===== config.mk =====
export PLATFORM = asap7
export DESIGN_NAME = pixel_layer_arb_flat
export DESIGN_NICKNAME = d
export VERILOG_FILES = /design/src/rtl/vga_pkg.sv /design/src/rtl/pixel_layer_arb_if.sv /design/src/rtl/layer_prio_sel.sv /design/src/rtl/pixel_layer_arb.sv /design/src/flat_wrapper.sv
export SDC_FILE = /design/constraint.sdc
export NUM_CORES = 1
export LEC_CHECK = 0
export ABC_CLOCK_PERIOD_IN_PS = 1040
export BUFFER_PORTS_ARGS = -buffer_cell BUFx2_ASAP7_75t_R
export CAP_MARGIN = 0
export CORE_MARGIN = 2
export CORE_UTILIZATION = 60
export CORNER = TC
export CTS_CLUSTER_DIAMETER = 15
export DETAILED_ROUTE_END_ITERATION = 8
export PLACE_DENSITY = 0.87
export SLEW_MARGIN = 20
export SYNTH_ARGS = -nofsm -noshare
export SYNTH_HDL_FRONTEND = slang
export SYNTH_SLANG_ARGS = --single-unit

===== constraint.sdc =====
# times in ps, capacitances in fF
create_clock -name clk -period 1040 [get_ports clk]
set_clock_uncertainty 10 [all_clocks]
set_input_delay 156 -clock clk [delete_from_list [all_inputs] [get_ports clk]]
set_output_delay 156 -clock clk [all_outputs]
set_load 3 [all_outputs]

===== src/rtl/vga_pkg.sv =====
// Shared VGA definitions: counter/colour widths, default active area, palette
// constants and the configuration handshake state type.
package vga_pkg;

  localparam int COLOR_W  = 12;
  localparam int HCOUNT_W = 11;
  localparam int VCOUNT_W = 10;

  localparam int H_ACTIVE_DEFAULT = 800;
  localparam int V_ACTIVE_DEFAULT = 600;

  typedef logic [COLOR_W-1:0] color_t;

  localparam color_t COLOR_BLACK = 12'h000;
  localparam color_t COLOR_WHITE = 12'hFFF;
  localparam color_t COLOR_KEY   = 12'hF0F;

  typedef enum logic {
    CFG_IDLE,
    CFG_PENDING
  } cfg_state_e;

endpackage


===== src/rtl/pixel_layer_arb_if.sv =====
// Frame-synchronous configuration handshake between a requester (master)
// and the layer arbiter (slave).
interface pixel_layer_arb_if
  import vga_pkg::*;
#(
  parameter int NUM_LAYERS = 4
) ();

  logic                  cfg_req;
  logic [NUM_LAYERS-1:0] cfg_enable;
  color_t                cfg_bg;
  logic                  cfg_ack;

  modport master (output cfg_req, cfg_enable, cfg_bg, input cfg_ack);
  modport slave  (input cfg_req, cfg_enable, cfg_bg, output cfg_ack);

endinterface


===== src/rtl/layer_prio_sel.sv =====
// Combinational priority mux: the lowest-index qualified layer wins,
// otherwise the background colour is passed through.
module layer_prio_sel
  import vga_pkg::*;
#(
  parameter int NUM_LAYERS = 4
) (
  input  logic [NUM_LAYERS-1:0]         qual,
  input  logic [COLOR_W*NUM_LAYERS-1:0] pixels,
  input  color_t                        bg,
  output color_t                        color
);

  always_comb begin
    // NOTE: assigning a default before any conditional keeps this purely
    // combinational; a path that leaves color unassigned would infer a latch.
    color = bg;
    // Walk from lowest to highest priority so the final overwrite is index 0.
    for (int i = NUM_LAYERS - 1; i >= 0; i--) begin
      if (qual[i]) color = pixels[COLOR_W*i +: COLOR_W];
    end
  end

endmodule


===== src/rtl/pixel_layer_arb.sv =====
// Two-stage per-pixel layer arbiter with a frame-synchronous configuration
// handshake (enables and background only change at pixel (0,0)).
module pixel_layer_arb
  import vga_pkg::*;
#(
  parameter int     NUM_LAYERS = 4,
  parameter int     H_ACTIVE   = H_ACTIVE_DEFAULT,
  parameter int     V_ACTIVE   = V_ACTIVE_DEFAULT,
  parameter color_t KEY_COLOR  = COLOR_KEY,
  parameter color_t BG_DEFAULT = COLOR_BLACK
) (
  input  logic                          clk,
  input  logic                          rst_n,
  input  logic [HCOUNT_W-1:0]           hcount,
  input  logic [VCOUNT_W-1:0]           vcount,
  input  logic [NUM_LAYERS-1:0]         layer_valid,
  input  logic [COLOR_W*NUM_LAYERS-1:0] layer_pixel,
  pixel_layer_arb_if.slave              cfg,
  output color_t                        pixel_out,
  output logic                          frame_start,
  output logic [15:0]                   frame_cnt
);

  logic [HCOUNT_W-1:0]           h_q;
  logic [VCOUNT_W-1:0]           v_q;
  logic [NUM_LAYERS-1:0]         valid_q;
  logic [COLOR_W*NUM_LAYERS-1:0] pix_q;

  cfg_state_e            state, state_next;
  logic                  cfg_req_d;
  logic [NUM_LAYERS-1:0] shadow_en, en_active, en_eff;
  color_t                shadow_bg, bg_active, bg_eff;
  logic                  cfg_rise, boundary, apply, in_active;
  logic [NUM_LAYERS-1:0] qual;
  color_t                sel_color;

  // Stage 0. Coordinates reset to all-ones so the first cycle after reset is
  // neither active nor mistaken for a frame boundary.
  always_ff @(posedge clk or negedge rst_n) begin
    if (!rst_n) begin
      // NOTE: sequential state uses non-blocking assignments so every
      // register samples pre-edge values regardless of statement order.
      h_q     <= '1;
      v_q     <= '1;
      valid_q <= '0;
      pix_q   <= '0;
    end else begin
      h_q     <= hcount;
      v_q     <= vcount;
      valid_q <= layer_valid;
      pix_q   <= layer_pixel;
    end
  end

  assign cfg_rise  = cfg.cfg_req & ~cfg_req_d;
  assign boundary  = (h_q == '0) && (v_q == '0);
  assign in_active = (h_q < HCOUNT_W'(H_ACTIVE)) && (v_q < VCOUNT_W'(V_ACTIVE));

  always_ff @(posedge clk or negedge rst_n) begin
    if (!rst_n) state <= CFG_IDLE;
    else        state <= state_next;
  end

  always_comb begin
    state_next = state;
    apply      = 1'b0;
    if (state == CFG_PENDING && boundary) begin
      apply      = 1'b1;
      state_next = CFG_IDLE;
    end
    // A new request always leaves a shadow waiting, even when the old one
    // is being applied in this same cycle.
    if (cfg_rise) state_next = CFG_PENDING;
  end

  always_ff @(posedge clk or negedge rst_n) begin
    if (!rst_n) begin
      cfg_req_d   <= 1'b0;
      shadow_en   <= '1;
      shadow_bg   <= BG_DEFAULT;
      en_active   <= '1;
      bg_active   <= BG_DEFAULT;
      cfg.cfg_ack <= 1'b0;
    end else begin
      cfg_req_d   <= cfg.cfg_req;
      cfg.cfg_ack <= apply;
      if (apply) begin
        en_active <= shadow_en;
        bg_active <= shadow_bg;
      end
      if (cfg_rise) begin
        shadow_en <= cfg.cfg_enable;
        shadow_bg <= cfg.cfg_bg;
      end
    end
  end

  // Bypass so the configuration applied at the boundary already governs (0,0).
  assign en_eff = apply ? shadow_en : en_active;
  assign bg_eff = apply ? shadow_bg : bg_active;

  always_comb begin
    qual = '0;
    for (int i = 0; i < NUM_LAYERS; i++) begin
      qual[i] = valid_q[i] & en_eff[i] & (pix_q[COLOR_W*i +: COLOR_W] != KEY_COLOR);
    end
  end

  layer_prio_sel #(.NUM_LAYERS(NUM_LAYERS)) u_sel (
    .qual   (qual),
    .pixels (pix_q),
    .bg     (bg_eff),
    .color  (sel_color)
  );

  // Stage 1.
  always_ff @(posedge clk or negedge rst_n) begin
    if (!rst_n) begin
      pixel_out   <= COLOR_BLACK;
      frame_start <= 1'b0;
      frame_cnt   <= '0;
    end else begin
      pixel_out   <= in_active ? sel_color : COLOR_BLACK;
      frame_start <= boundary;
      frame_cnt   <= frame_cnt + 16'(boundary);
    end
  end

endmodule


===== src/flat_wrapper.sv =====
// flat-port wrapper written by rule: the top's interface ports become plain ports
module pixel_layer_arb_flat import vga_pkg::*;
#(
  parameter int     NUM_LAYERS = 4,
  parameter int     H_ACTIVE   = H_ACTIVE_DEFAULT,
  parameter int     V_ACTIVE   = V_ACTIVE_DEFAULT,
  parameter color_t KEY_COLOR  = COLOR_KEY,
  parameter color_t BG_DEFAULT = COLOR_BLACK
)
  (clk, rst_n, hcount, vcount, layer_valid, layer_pixel, pixel_out, frame_start, frame_cnt, cfg_cfg_req, cfg_cfg_enable, cfg_cfg_bg, cfg_cfg_ack);
  pixel_layer_arb_if #(.NUM_LAYERS(NUM_LAYERS)) cfg_i ();
  input  logic clk;
  input  logic rst_n;
  input  logic [HCOUNT_W-1:0] hcount;
  input  logic [VCOUNT_W-1:0] vcount;
  input  logic [NUM_LAYERS-1:0] layer_valid;
  input  logic [COLOR_W*NUM_LAYERS-1:0] layer_pixel;
  output color_t pixel_out;
  output logic frame_start;
  output logic [15:0] frame_cnt;
  input wire logic [$bits(cfg_i.cfg_req)-1:0] cfg_cfg_req;
  input wire logic [$bits(cfg_i.cfg_enable)-1:0] cfg_cfg_enable;
  input wire logic [$bits(cfg_i.cfg_bg)-1:0] cfg_cfg_bg;
  output wire logic [$bits(cfg_i.cfg_ack)-1:0] cfg_cfg_ack;
  assign cfg_i.cfg_req = cfg_cfg_req;
  assign cfg_i.cfg_enable = cfg_cfg_enable;
  assign cfg_i.cfg_bg = cfg_cfg_bg;
  assign cfg_cfg_ack = cfg_i.cfg_ack;
  pixel_layer_arb #(.NUM_LAYERS(NUM_LAYERS), .H_ACTIVE(H_ACTIVE), .V_ACTIVE(V_ACTIVE), .KEY_COLOR(KEY_COLOR), .BG_DEFAULT(BG_DEFAULT)) u_core (.clk(clk), .rst_n(rst_n), .hcount(hcount), .vcount(vcount), .layer_valid(layer_valid), .layer_pixel(layer_pixel), .cfg(cfg_i), .pixel_out(pixel_out), .frame_start(frame_start), .frame_cnt(frame_cnt));
endmodule

# ---- Word level (Yosys, flattened, before mapping)
# Cells that the tools add are included.
dict set report classes {
  addsub 1
  magnitude_cmp 2
  eq_ne 4
  mux 10
  n_bitwise 10
  reduce_logical 6
}
# operator count
set op_table {}
lappend op_table {{two-way mux 12 bit} 6}
lappend op_table {{!= test 12 bit (second input constant)} 4}
lappend op_table {{adder 16 x 1 -> 16 bit} 1}
lappend op_table {{zero test 11 bit} 1}
lappend op_table {{< comparator 11 x 10 -> 1 bit (second input constant)} 1}
lappend op_table {{zero test 10 bit} 1}
lappend op_table {{< comparator 10 bit (second input constant)} 1}
lappend op_table {{AND 1 bit} 9}
lappend op_table {{two-way mux 4 bit} 1}
lappend op_table {{logical AND 1 bit} 3}
lappend op_table {{two-way mux 1 bit} 3}
lappend op_table {{nonzero test 2 bit} 1}
lappend op_table {{inverter 1 bit} 1}
dict set report word_totals {
  register_bits 137
  in_bits 92
  word_cells 47
}

# ---- Depth between registers and ports, before layout
# Gate-level depths: netlist of the first run.
dict set report depth {
  depth_word 12
  mapped_depth 8
  mapped_depth_nobuf 7
}

# ---- Modules after synthesis
# From an unflattened synthesis of the first run, not the netlist that was laid out.
dict set report hier_totals {
  hier_cells 480
  area_unflattened_um2 82.246
}
# module instances cells_per_inst area_per_inst_um2 seq_area_each_um2
set modules_own_cells {}
lappend modules_own_cells {pixel_layer_arb 1 382 72.069 51.934}
lappend modules_own_cells {layer_prio_sel 1 98 10.177 0.000}

# ---- Worst setup path after synthesis of the first run
# Ideal clock, no wire load.
dict set report synth_path {
  path_type {reg-to-reg}
  from {register u_core.v_q[9]}
  to {register u_core.frame_cnt[15]}
  setup_ps 27.8
  arrival_ps 357.0
  setup_slack_ps 645.2
  stages_incl_launch_ff 8
  n_path_buf 0
  period_less_slack_ps 394.8
  path_cell_list {DFFASRHQNx1 > AND4x1 > NAND2x1 > OR5x1 > OR5x1 > OR5x1 > OR4x1 > XNOR2x1}
}
dict set report synth_via {
  elab_chain_len 3
}
# item line_no
set synth_rtl {}
lappend synth_rtl {{from (decl)} pixel_layer_arb.sv:25} ;# logic [VCOUNT_W-1:0] v_q;
lappend synth_rtl {{from (signal assigned)} pixel_layer_arb.sv:49} ;# v_q <= vcount;
lappend synth_rtl {{zero test 10 bit} pixel_layer_arb.sv:56} ;# assign boundary = (h_q == '0) && (v_q == '0);
lappend synth_rtl {{logical AND 1 bit} pixel_layer_arb.sv:56}
lappend synth_rtl {{adder 16 x 1 -> 16 bit} pixel_layer_arb.sv:125} ;# frame_cnt <= frame_cnt + 16'(boundary);
lappend synth_rtl {{to (signal assigned)} pixel_layer_arb.sv:125}
lappend synth_rtl {{to (decl)} pixel_layer_arb.sv:21} ;# output logic [15:0] frame_cnt
# Every way passes these cells.
# A chain may end at the register's enable or synchronous reset.

# ---- Worst setup path in the final report of the first run
dict set report layout_path {
  from {register u_core.h_q[9]}
  to {register u_core.frame_cnt[15]}
}
dict set report layout_via {
  elab_chain_len 3
}
# item line_no
set layout_rtl {}
lappend layout_rtl {{from (decl)} pixel_layer_arb.sv:24} ;# logic [HCOUNT_W-1:0] h_q;
lappend layout_rtl {{from (signal assigned)} pixel_layer_arb.sv:48} ;# h_q <= hcount;
lappend layout_rtl {{zero test 11 bit} pixel_layer_arb.sv:56}
lappend layout_rtl {{logical AND 1 bit} pixel_layer_arb.sv:56}
lappend layout_rtl {{adder 16 x 1 -> 16 bit} pixel_layer_arb.sv:125}
# Every way passes these cells.

==> impl_metrics.ini, run 1 <==
[clock_tree]
cts_resized = 0
cts_setup_buffers = 0
numCtsBuffers = 17
cts.sinks = 137
clock_latency_ps = 84
cts_tree = built
clk_pin_slew_ps = 15
cts_root_buf = BUFx4
htreeDepth = 4
postCtsHoldBufs = 0
clockBufferDepth = 2

[sta]
setup_slack_ps = 631
drv_slew = 0
hold_viol = 0
slew_headroom_pct = 32.7
clock.fmax_ghz = 2.44
rsz0062_at_grt = no
setup_viol = 0
max_slew.worst_pin.slew_ps = 215
whs_ps = 50.2
min_period_ps = 409
tns_ps = 0
final.period_utilization_pct = 39.4

[critical_path]
critical_path.top_delay_family = simple AND/OR/NAND/NOR gates
cp.arrival_ps = 462
critPathCaptureType = flop
path_common_cell = OR5x1
worstSetupPathType = flop to flop
worstPathRequired_ps = 1092
max_stage_delay_ps = 66
cp_cell_sequence = AND4x1 -> NAND2x1 -> OR5x1 -> OR5x1 -> OR5x1 -> OR4x1 -> XNOR2x1
r2r_slack_ps = 631
crit_fanout = 5
crit_buf_inv = 0
start_kind = flop
slowest_stage = OR5x1

[drt]
antenna_left = 0
drt_pass1_iterations = 4
wl_per_cell_um = 2.06
viasPerCell = 6.59
drc = 0
totalWireLength_um = 1620
drtIter0Drc = 159
num_vias = 5189

[yosys]
yosysUniqueCellTypes = 28
synth_flop_cell = DFFASRHQNx1
yosysSeqAreaShare_pct = 64.6
syn_area_per_cell_um2 = 0.187
yosysTopAreaCell = DFFASRHQNx1
synth_common_cells = DFFASRHQNx1, INVx1, AND2x2
ys_ff_latch = 137
yosysTopAreaCellShare_pct = 64.6
async_flop_share_pct = 100
synth_warnings = 1
yosysMostFrequentCell = DFFASRHQNx1
synth_area_leaders = DFFASRHQNx1, AND2x2, OA21x2, NOR2x1, AOI221x1
synthCells = 429
synthesis.area_um2 = 80.4

[place]
dpl.hpwl_um = 1260
place_area_um2 = 96.6
gp_congestion = 0.576
io_buffers = 121
placedCellCount = 756
place_ws_ps = 629

[finish]
area_growth_pct = 26.5
final_nets = 783
drive_above_1_share_pct = 33.1
final_area_um2 = 102
num_antenna_cells = 0
fillerInstances = 584
finalNonFillerCells = 788

[power]
powerDensity_nw_per_um2 = 2860
irDropWorstVdd_mv = 1.57
p_leak_nw = 68.6

[flow_run]
maxCapViolations = 0

[grt]
grt_max_degree = 82
overflow = 0
grt_pass1_vias = 4898
grt_pass1_wl_um = 2560
grt_usage_pct = 8.31

[status]
outcome = complete, no violations

[floorplanning]
core.rowCount = 42
dieArea_um2 = 242
fp.dieW_um = 15.6
die_h_um = 15.6
core-area_um2 = 130
io_pins = 122
start_util_pct = 61.6

[worst_hold_path]
min-delay-path-class = flop to flop
[final timing paths]
kind	endpoint	cells past startpoint	start
worst min-delay path	u_core.state	1	u_core.state
max in group asynchronous	u_core.en_active[2]	2	rst_n
worst min register to register	u_core.state	1	u_core.state
worst max register to register	u_core.frame_cnt[15]	7	u_core.h_q[9]
min in group asynchronous	u_core.frame_cnt[9]	1	rst_n
worst max-delay path	u_core.frame_cnt[15]	7	u_core.h_q[9]
[state kept, by name (all words and copies together) (netlist names)]
signal,count
u_core.pix_q,48
u_core.frame_cnt,16
u_core.bg_active,12
u_core.pixel_out,12
u_core.shadow_bg,12
u_core.h_q,11
u_core.v_q,10
u_core.en_active,4
u_core.shadow_en,4
u_core.valid_q,4
u_core.cfg.cfg_ack,1
u_core.cfg_req_d,1
u_core.frame_start,1
u_core.state,1
[cells by family (layout without fill, tap and decap cells)]
family                 Yosys count  count (layout)  share of synthesized area [%]
other                            1             137                         0.0544
flip-flops                     137             137                           64.6
AO/OA/AOI/OAI                   81              81                           13.0
XOR/XNOR                        12              12                           2.43
buffers and inverters           60             199                           3.81
AND/OR/NAND/NOR                138             138                           16.1
[worst register-to-register path, delay by kind of cell (launching register included)]
kind | cells | stage delay, ps
DFF | 1 | 64
and+or+nand+nor | 6 | 301
xor gates and xnor gates | 1 | 14
[metal layers]
| layer | vias to the layer above | GRT usage (%) | wire (µm) |
|---|---|---|---|
| M4 | 97 | 3.81 | 204 |
| M2 | 2829 | 16.4 | 506 |
| M6 | 0 | 0 | 0 |
| M7 | - | 0 | 0 |
| M1 | 1850 | - | - |
| M5 | 0 | 4.23 | 108 |
| M3 | 413 | 16.6 | 800 |
[per-stage QoR]
stage	power, mW	util (%)
detailed placement	0.144	74.1
finish	0.290	77.9
CTS	0.291	77.9
global route	0.298	77.9
global placement	0.144	74.1
floorplan	0.133	-
[cell type report]
class	count	area, µm²	share of cell area [%]
flip-flops and latches	137	51.9	51.1
clock buffers	23	4.27	4.20
repair buffers	122	8.94	8.79
inverters	45	1.97	1.94
tie cells	137	5.99	5.90
well taps	84	2.45	2.41
clock inverters	9	0.758	0.746
multi-input cells	231	25.3	24.9
[layout by cell type (no fill, tap or decap), types with 10 or more instances in the layout]
cell type    netlist  final
DFFASRHQNx1      137    137
NOR2x1            29     29
INVx1             45     45
AO21x1            17     17
XNOR2x2           10     10
TIEHIx1            1    137
AOI221x1          11     11
BUFx2             15    122
AND4x1            10     10
AO221x1           12     12
OR3x1             19     19
OA21x2            26     26
OR4x1             11     11
NAND2x1           12     12
AND2x2            37     37
BUFx10             0     18
[where the power goes]
part / total [mW] / switching [mW] / internal (mW)
clock: 0.148 / 0.0611 / 0.0872
combinational: 0.0202 / 0.0119 / 0.00830
sequential: 0.122 / 0.00484 / 0.117
total: 0.290 / 0.0778 / 0.213
Note: power is estimated with default switching activity, not from simulation.
==> inputs of run 2 (changes only) <==
--- a/config.mk
+++ b/config.mk
@@ -5,15 +5,15 @@
 export SDC_FILE = /design/constraint.sdc
 export NUM_CORES = 1
 export LEC_CHECK = 0
-export ABC_CLOCK_PERIOD_IN_PS = 1040
+export ABC_CLOCK_PERIOD_IN_PS = 400
 export BUFFER_PORTS_ARGS = -buffer_cell BUFx2_ASAP7_75t_R
 export CAP_MARGIN = 0
 export CORE_MARGIN = 2
-export CORE_UTILIZATION = 60
+export CORE_UTILIZATION = 56
 export CORNER = TC
 export CTS_CLUSTER_DIAMETER = 15
 export DETAILED_ROUTE_END_ITERATION = 8
-export PLACE_DENSITY = 0.87
+export PLACE_DENSITY = 0.83
 export SLEW_MARGIN = 20
 export SYNTH_ARGS = -nofsm -noshare
 export SYNTH_HDL_FRONTEND = slang
==> constraint.sdc (replaced) <==
# times in ps, capacitances in fF
create_clock -name clk -period 400 [get_ports clk]
set_clock_uncertainty 10 [all_clocks]
set_input_delay 60 -clock clk [delete_from_list [all_inputs] [get_ports clk]]
set_output_delay 60 -clock clk [all_outputs]
set_load 3 [all_outputs]
==> run 2 against run 1 <==
  * Routed wire length increased by 47%
  * Sequential share of layout area decreased by 8.1 points
  * Non-clock buffer count increased by 256
  * Clock-buffer cell count decreased by 3
  * Die area increased by 5.3%
  * Via count increased by 32%
  * Combinational power increased to 4.9 times the previous value
  * Largest cell class unchanged
  * Highest routed layer is now M7
==> impl_metrics.ini, run 2 (synthesized netlist as in run 1, its figures left out) <==
[floorplanning]
start_util_pct = 58.3
die_h_um = 16.0
core.rowCount = 43
fp.dieW_um = 16.0
dieArea_um2 = 255
core-area_um2 = 138
io_pins = 122

[sta]
final.period_utilization_pct = 99.0
drv_slew = 0
slew_headroom_pct = 24.7
min_period_ps = 396
clock.fmax_ghz = 2.53
setup_viol = 0
hold_viol = 0
max_slew.worst_pin.slew_ps = 241

[critical_path]
slowest_stage = DFFASRHQNx1
cp_cell_sequence = AND4x1 -> NAND2x1 -> OR5x1 -> OR5x1 -> OR5x1 -> OR4x1 -> XNOR2x1
critPathCaptureType = flop
max_stage_delay_ps = 67
worstPathRequired_ps = 452
start_kind = flop
r2r_slack_ps = 4
worstSetupPathType = flop to flop
crit_fanout = 5
cp.arrival_ps = 448
path_common_cell = OR5x1

[finish]
final_common_cell = BUFx2
area_growth_pct = 50.2
multi_input_area_um2 = 25.5
area.sequential_um2 = 51.9
largest_reg_flops = 48
final_nets = 1039
drive_above_1_share_pct = 51.1
fillerInstances = 404
reg_top3 = u_core.pix_q: 48 flops, u_core.frame_cnt: 16 flops
num_antenna_cells = 0
layout_common_cells = BUFx2, DFFASRHQNx1, TIEHIx1
top_register = u_core.pix_q
final_area_um2 = 121

[grt]
overflow = 0
grt_max_degree = 76
grt_pass1_vias = 5979
grt_pass1_wl_um = 3120
grt_usage_pct = 9.45

[power]
p_switching_uw = 238
irDropWorstVdd_mv = 4.81
internal_power_uw = 576
sw_frac_of_total_pct = 29.2
pwr-share-clk_pct = 48.8
p_comb_share_pct = 12.2
power.total_uw = 814
seq_power_share_pct = 39.0
p_leak_nw = 87.2
powerDensity_nw_per_um2 = 6750

[worst_hold_path]
min-delay-path-class = input port to flop

[clock_tree]
clockBufferDepth = 2
clock_latency_ps = 85
numCtsBuffers = 17
cts_tree = built
clk_pin_slew_ps = 19
cts.sinks = 137
cts_root_buf = BUFx4
cts_setup_buffers = 0
htreeDepth = 4

[drt]
drt_pass1_iterations = 4
num_vias = 6857
drtIter0Drc = 169
wl_per_cell_um = 2.28
antenna_left = 0
drc = 0
viasPerCell = 6.56
totalWireLength_um = 2380

[place]
gp_congestion = 0.573
place_area_um2 = 97.5
io_buffers = 121
dpl.hpwl_um = 1300

[status]
outcome = complete, no violations

[flow_run]
maxCapViolations = 0
## run 2: power by group through the flow
| stage | sequential [mW] | combinational (mW) | clock, mW |
|---|---|---|---|
| detailed placement | 0.323 | 0.0526 | 0 |
| global route | 0.318 | 0.103 | 0.410 |
| finish | 0.318 | 0.0990 | 0.397 |
| global placement | 0.323 | 0.0517 | 0 |
| CTS | 0.317 | 0.0788 | 0.391 |
| floorplan | 0.320 | 0.0263 | 0 |
## run 2: layout make-up
type / count / share of cell area [%]
clock buffers: 20 / 3.27
clock inverters: 12 / 0.906
inverters: 45 / 1.63
multi-input cells: 231 / 21.1
flip-flops and latches: 137 / 43.0
well taps: 86 / 2.08
tie cells: 137 / 4.96
repair buffers: 378 / 23.0
## run 2: metal layers
metal	vias to the layer above	part of all wire, %	wire length, µm	GRT usage [%]
M2	3671	26	626	18.1
M6	2	0.042	1	0
M7	-	0.084	2	0
M1	2360	-	-	-
M5	2	5.4	129	3.60
M4	130	12	291	3.64
M3	692	56	1330	20.7
## run 2: final timing paths
path                                  startpoint                   end  cells after the start
worst max-delay path               u_core.v_q[6]  u_core.frame_cnt[15]                      7
worst min-delay path               cfg_cfg_bg[5]   u_core.shadow_bg[5]                      3
worst max register to register     u_core.v_q[6]  u_core.frame_cnt[15]                      7
worst min register to register  u_core.pix_q[11]  u_core.pixel_out[11]                      1
max in group asynchronous                  rst_n   u_core.bg_active[6]                      3
min in group asynchronous                  rst_n   u_core.frame_cnt[9]                      2
## run 2: critical path, delay by kind of cell, from the launching register on
family	cells	cell delay [ps]
xor gates and xnor gates	1	14
and+or+nand+nor	6	279
DFF	1	67
## run 2: metrics by stage
| step | hold slack (ps) | util [%] | setup WS [ps] | setup TNS, ps | instances |
|---|---|---|---|---|---|
| detailed placement | 50.1 | 70.7 | 12.8 | 0 | 767 |
| global route | 0.361 | 87.5 | -1.90 | -2.01 | 1046 |
| finish | 3.84 | 87.5 | 4.16 | 0 | 1046 |
| global placement | 50.2 | 70.7 | 21.1 | 0 | 767 |
| floorplan | 23.3 | - | 5.15 | 0 | 565 |
| CTS | -14.9 | 82.9 | 7.72 | 0 | 960 |
## run 2: timing repair
item / 4_1_cts / 5_1_grt
gates resized for setup: 0 / 2
hold endpoints to repair: 90 / 87
endpoints found under the setup margin: 0 / 11
hold buffers: 161 / 86
==> inputs of run 3 (changes only) <==
--- a/config.mk
+++ b/config.mk
@@ -8,12 +8,14 @@
 export ABC_CLOCK_PERIOD_IN_PS = 400
 export BUFFER_PORTS_ARGS = -buffer_cell BUFx2_ASAP7_75t_R
 export CAP_MARGIN = 0
+export CELL_PAD_IN_SITES_DETAIL_PLACEMENT = 2
+export CELL_PAD_IN_SITES_GLOBAL_PLACEMENT = 2
 export CORE_MARGIN = 2
-export CORE_UTILIZATION = 56
+export CORE_UTILIZATION = 39
 export CORNER = TC
 export CTS_CLUSTER_DIAMETER = 15
 export DETAILED_ROUTE_END_ITERATION = 8
-export PLACE_DENSITY = 0.83
+export PLACE_DENSITY = 0.82
 export SLEW_MARGIN = 20
 export SYNTH_ARGS = -nofsm -noshare
 export SYNTH_HDL_FRONTEND = slang
==> run 3 against run 2 <==
  * Total power is 1.2% higher
  * Critical path depth is 1 higher
  * Clock power hardly changed
  * Fmax is 0.83% lower
  * First-iteration DRC count is 24% higher
  * Register-to-register slack worse by 3 ps
  * Global-route usage is 0.32 points higher
  * Routed wire length is 47% higher
  * Critical endpoint is now u_core.pixel_out[4]
==> impl_metrics.ini, run 3 (synthesized netlist as in run 1, its figures left out) <==
[status]
outcome = complete, no violations

[finish]
drive_above_1_share_pct = 51.4
final_nets = 1039
final_common_cell = BUFx2
fillerInstances = 1430
num_antenna_cells = 0
final_util_pct = 60.9
reg_top3 = u_core.pix_q: 48 flops, u_core.frame_cnt: 16 flops
top_register = u_core.pix_q
largest_reg_flops = 48
area_growth_pct = 51.8
layout_common_cells = BUFx2, DFFASRHQNx1, TIEHIx1

[critical_path]
crit_fanout = 13
critPathCaptureType = flop
path_common_cell = NAND2x1
worstPathRequired_ps = 449
r2r_slack_ps = 0.9
cp_cell_sequence = AND4x1 -> NAND2x1 -> BUFx3 -> OR4x2 -> NAND2x1 -> NAND3x1 -> OA21x2 -> AOI221x1
worstSetupPathType = flop to flop
start_kind = flop
max_stage_delay_ps = 68
slowest_stage = DFFASRHQNx1
cp.arrival_ps = 448

[floorplanning]
dieArea_um2 = 337
die_h_um = 18.4
fp.dieW_um = 18.4
io_pins = 122
core-area_um2 = 200
start_util_pct = 40.1
core.rowCount = 52

[drt]
wl_m2_um = 1040
drtIter0Drc = 210
viasPerCell = 6.91
antenna_left = 0
wl_m4_um = 321
drc = 0
route.m3.wl_um = 1970
drt_pass1_iterations = 4
totalWireLength_um = 3500
num_vias = 7350
wl_per_cell_um = 3.28

[clock_tree]
htreeDepth = 4
clk_pin_slew_ps = 20
cts_tree = built
clock_latency_ps = 87
numCtsBuffers = 17
clockBufferDepth = 2
cts_root_buf = BUFx4
cts.sinks = 137

[power]
irDropWorstVdd_mv = 3.00
p_leak_nw = 87.1
powerDensity_nw_per_um2 = 6760

[sta]
max_slew.worst_pin.slew_ps = 206
min_period_ps = 399
setup_viol = 0
drv_slew = 0
slew_headroom_pct = 35.7
clock.fmax_ghz = 2.51
hold_viol = 0
whs_ps = 3.15
final.period_utilization_pct = 99.8

[place]
gp_congestion = 0.553
io_buffers = 121
dpl.hpwl_um = 1530

[grt]
grt_pass1_vias = 6399
grt_pass1_wl_um = 4090
gr-usage-m4_pct = 2.97
overflow = 0
grt.m2_usage_pct = 18.9
busiest_layer = M3
m3_usage_pct = 22.3
grt_max_degree = 69
grt_usage_pct = 9.77

[flow_run]
maxCapViolations = 0

[worst_hold_path]
min-delay-path-class = input port to flop
-- run 3: cell count changes in the layout (fill, tap and decap cells not counted), moves of 2 or more --
| cell | change |
|---|---|
| INVx4 | +2 |
| INVx5 | -3 |
| BUFx3 | -2 |
| CKINVDCx5p33 | +2 |
| BUFx10 | -2 |
-- run 3: per-stage QoR --
| stage | area (µm²) | total power [mW] | std cells | TNS [ps] | setup WS [ps] |
|---|---|---|---|---|---|
| 2_1_floorplan | 86.3 | 0.347 | 565 | 0 | 5.15 |
| 3_3_place_gp | 97.9 | 0.376 | 783 | 0 | 19.5 |
| 3_5_place_dp | 97.9 | 0.377 | 783 | 0 | 11.4 |
| 4_1_cts | 115 | 0.780 | 979 | 0 | 6.78 |
| 5_1_grt | 122 | 0.838 | 1064 | -16.6 | -4.66 |
| 6_report | 122 | 0.824 | 1064 | 0 | 0.857 |
-- run 3: final timing paths --
| path | start | endpoint | depth (start not counted) |
|---|---|---|---|
| worst max-delay path | u_core.h_q[10] | u_core.pixel_out[4] | 8 |
| worst max register to register | u_core.h_q[10] | u_core.pixel_out[4] | 8 |
| worst min register to register | u_core.state | u_core.state | 1 |
| worst min-delay path | cfg_cfg_bg[5] | u_core.shadow_bg[5] | 3 |
| max in group asynchronous | rst_n | u_core.pix_q[26] | 2 |
| min in group asynchronous | rst_n | u_core.cfg_req_d | 1 |
-- run 3: layer usage --
layer  up-vias  share of wire (%)
M7           -                  0
M1        2365                  -
M3         704                 56
M5           0                4.8
M2        4174                 30
M4         107                9.2
M6           0                  0
-- run 3: area by class of cell --
type / instances / area (µm²) / share of cell area (%)
inverter: 45 / 1.97 / 1.61
multi-input combinational: 232 / 25.8 / 21.2
timing repair buffer: 377 / 27.8 / 22.8
clock buffer: 17 / 3.37 / 2.76
clock inverter: 15 / 2.07 / 1.70
tie: 137 / 5.99 / 4.91
tap: 104 / 3.03 / 2.49
sequential: 137 / 51.9 / 42.6
-- run 3: repair_timing --
action                                 4_1_cts  5_1_grt
gates resized for setup                      0        5
setup buffers                                0        1
setup endpoints to repair                    0       13
endpoints found under the hold margin       90       82
hold buffers                               164       83
-- run 3: where the power goes --
part | internal, mW | switching, mW | leakage (nW)
Sequential | 0.304 | 0.0163 | 22.7
Clock | 0.196 | 0.205 | 6.77
Combinational | 0.0531 | 0.0508 | 57.6
Total | 0.552 | 0.272 | 87.1
-- run 3: worst max-delay path, delay by kind of cell, from the launching register on --
family | cells | cell delay (ps)
AOI/OAI and AO/OA | 2 | 59
buffers and inverters | 1 | 26
DFF | 1 | 68
and+or+nand+nor | 5 | 204
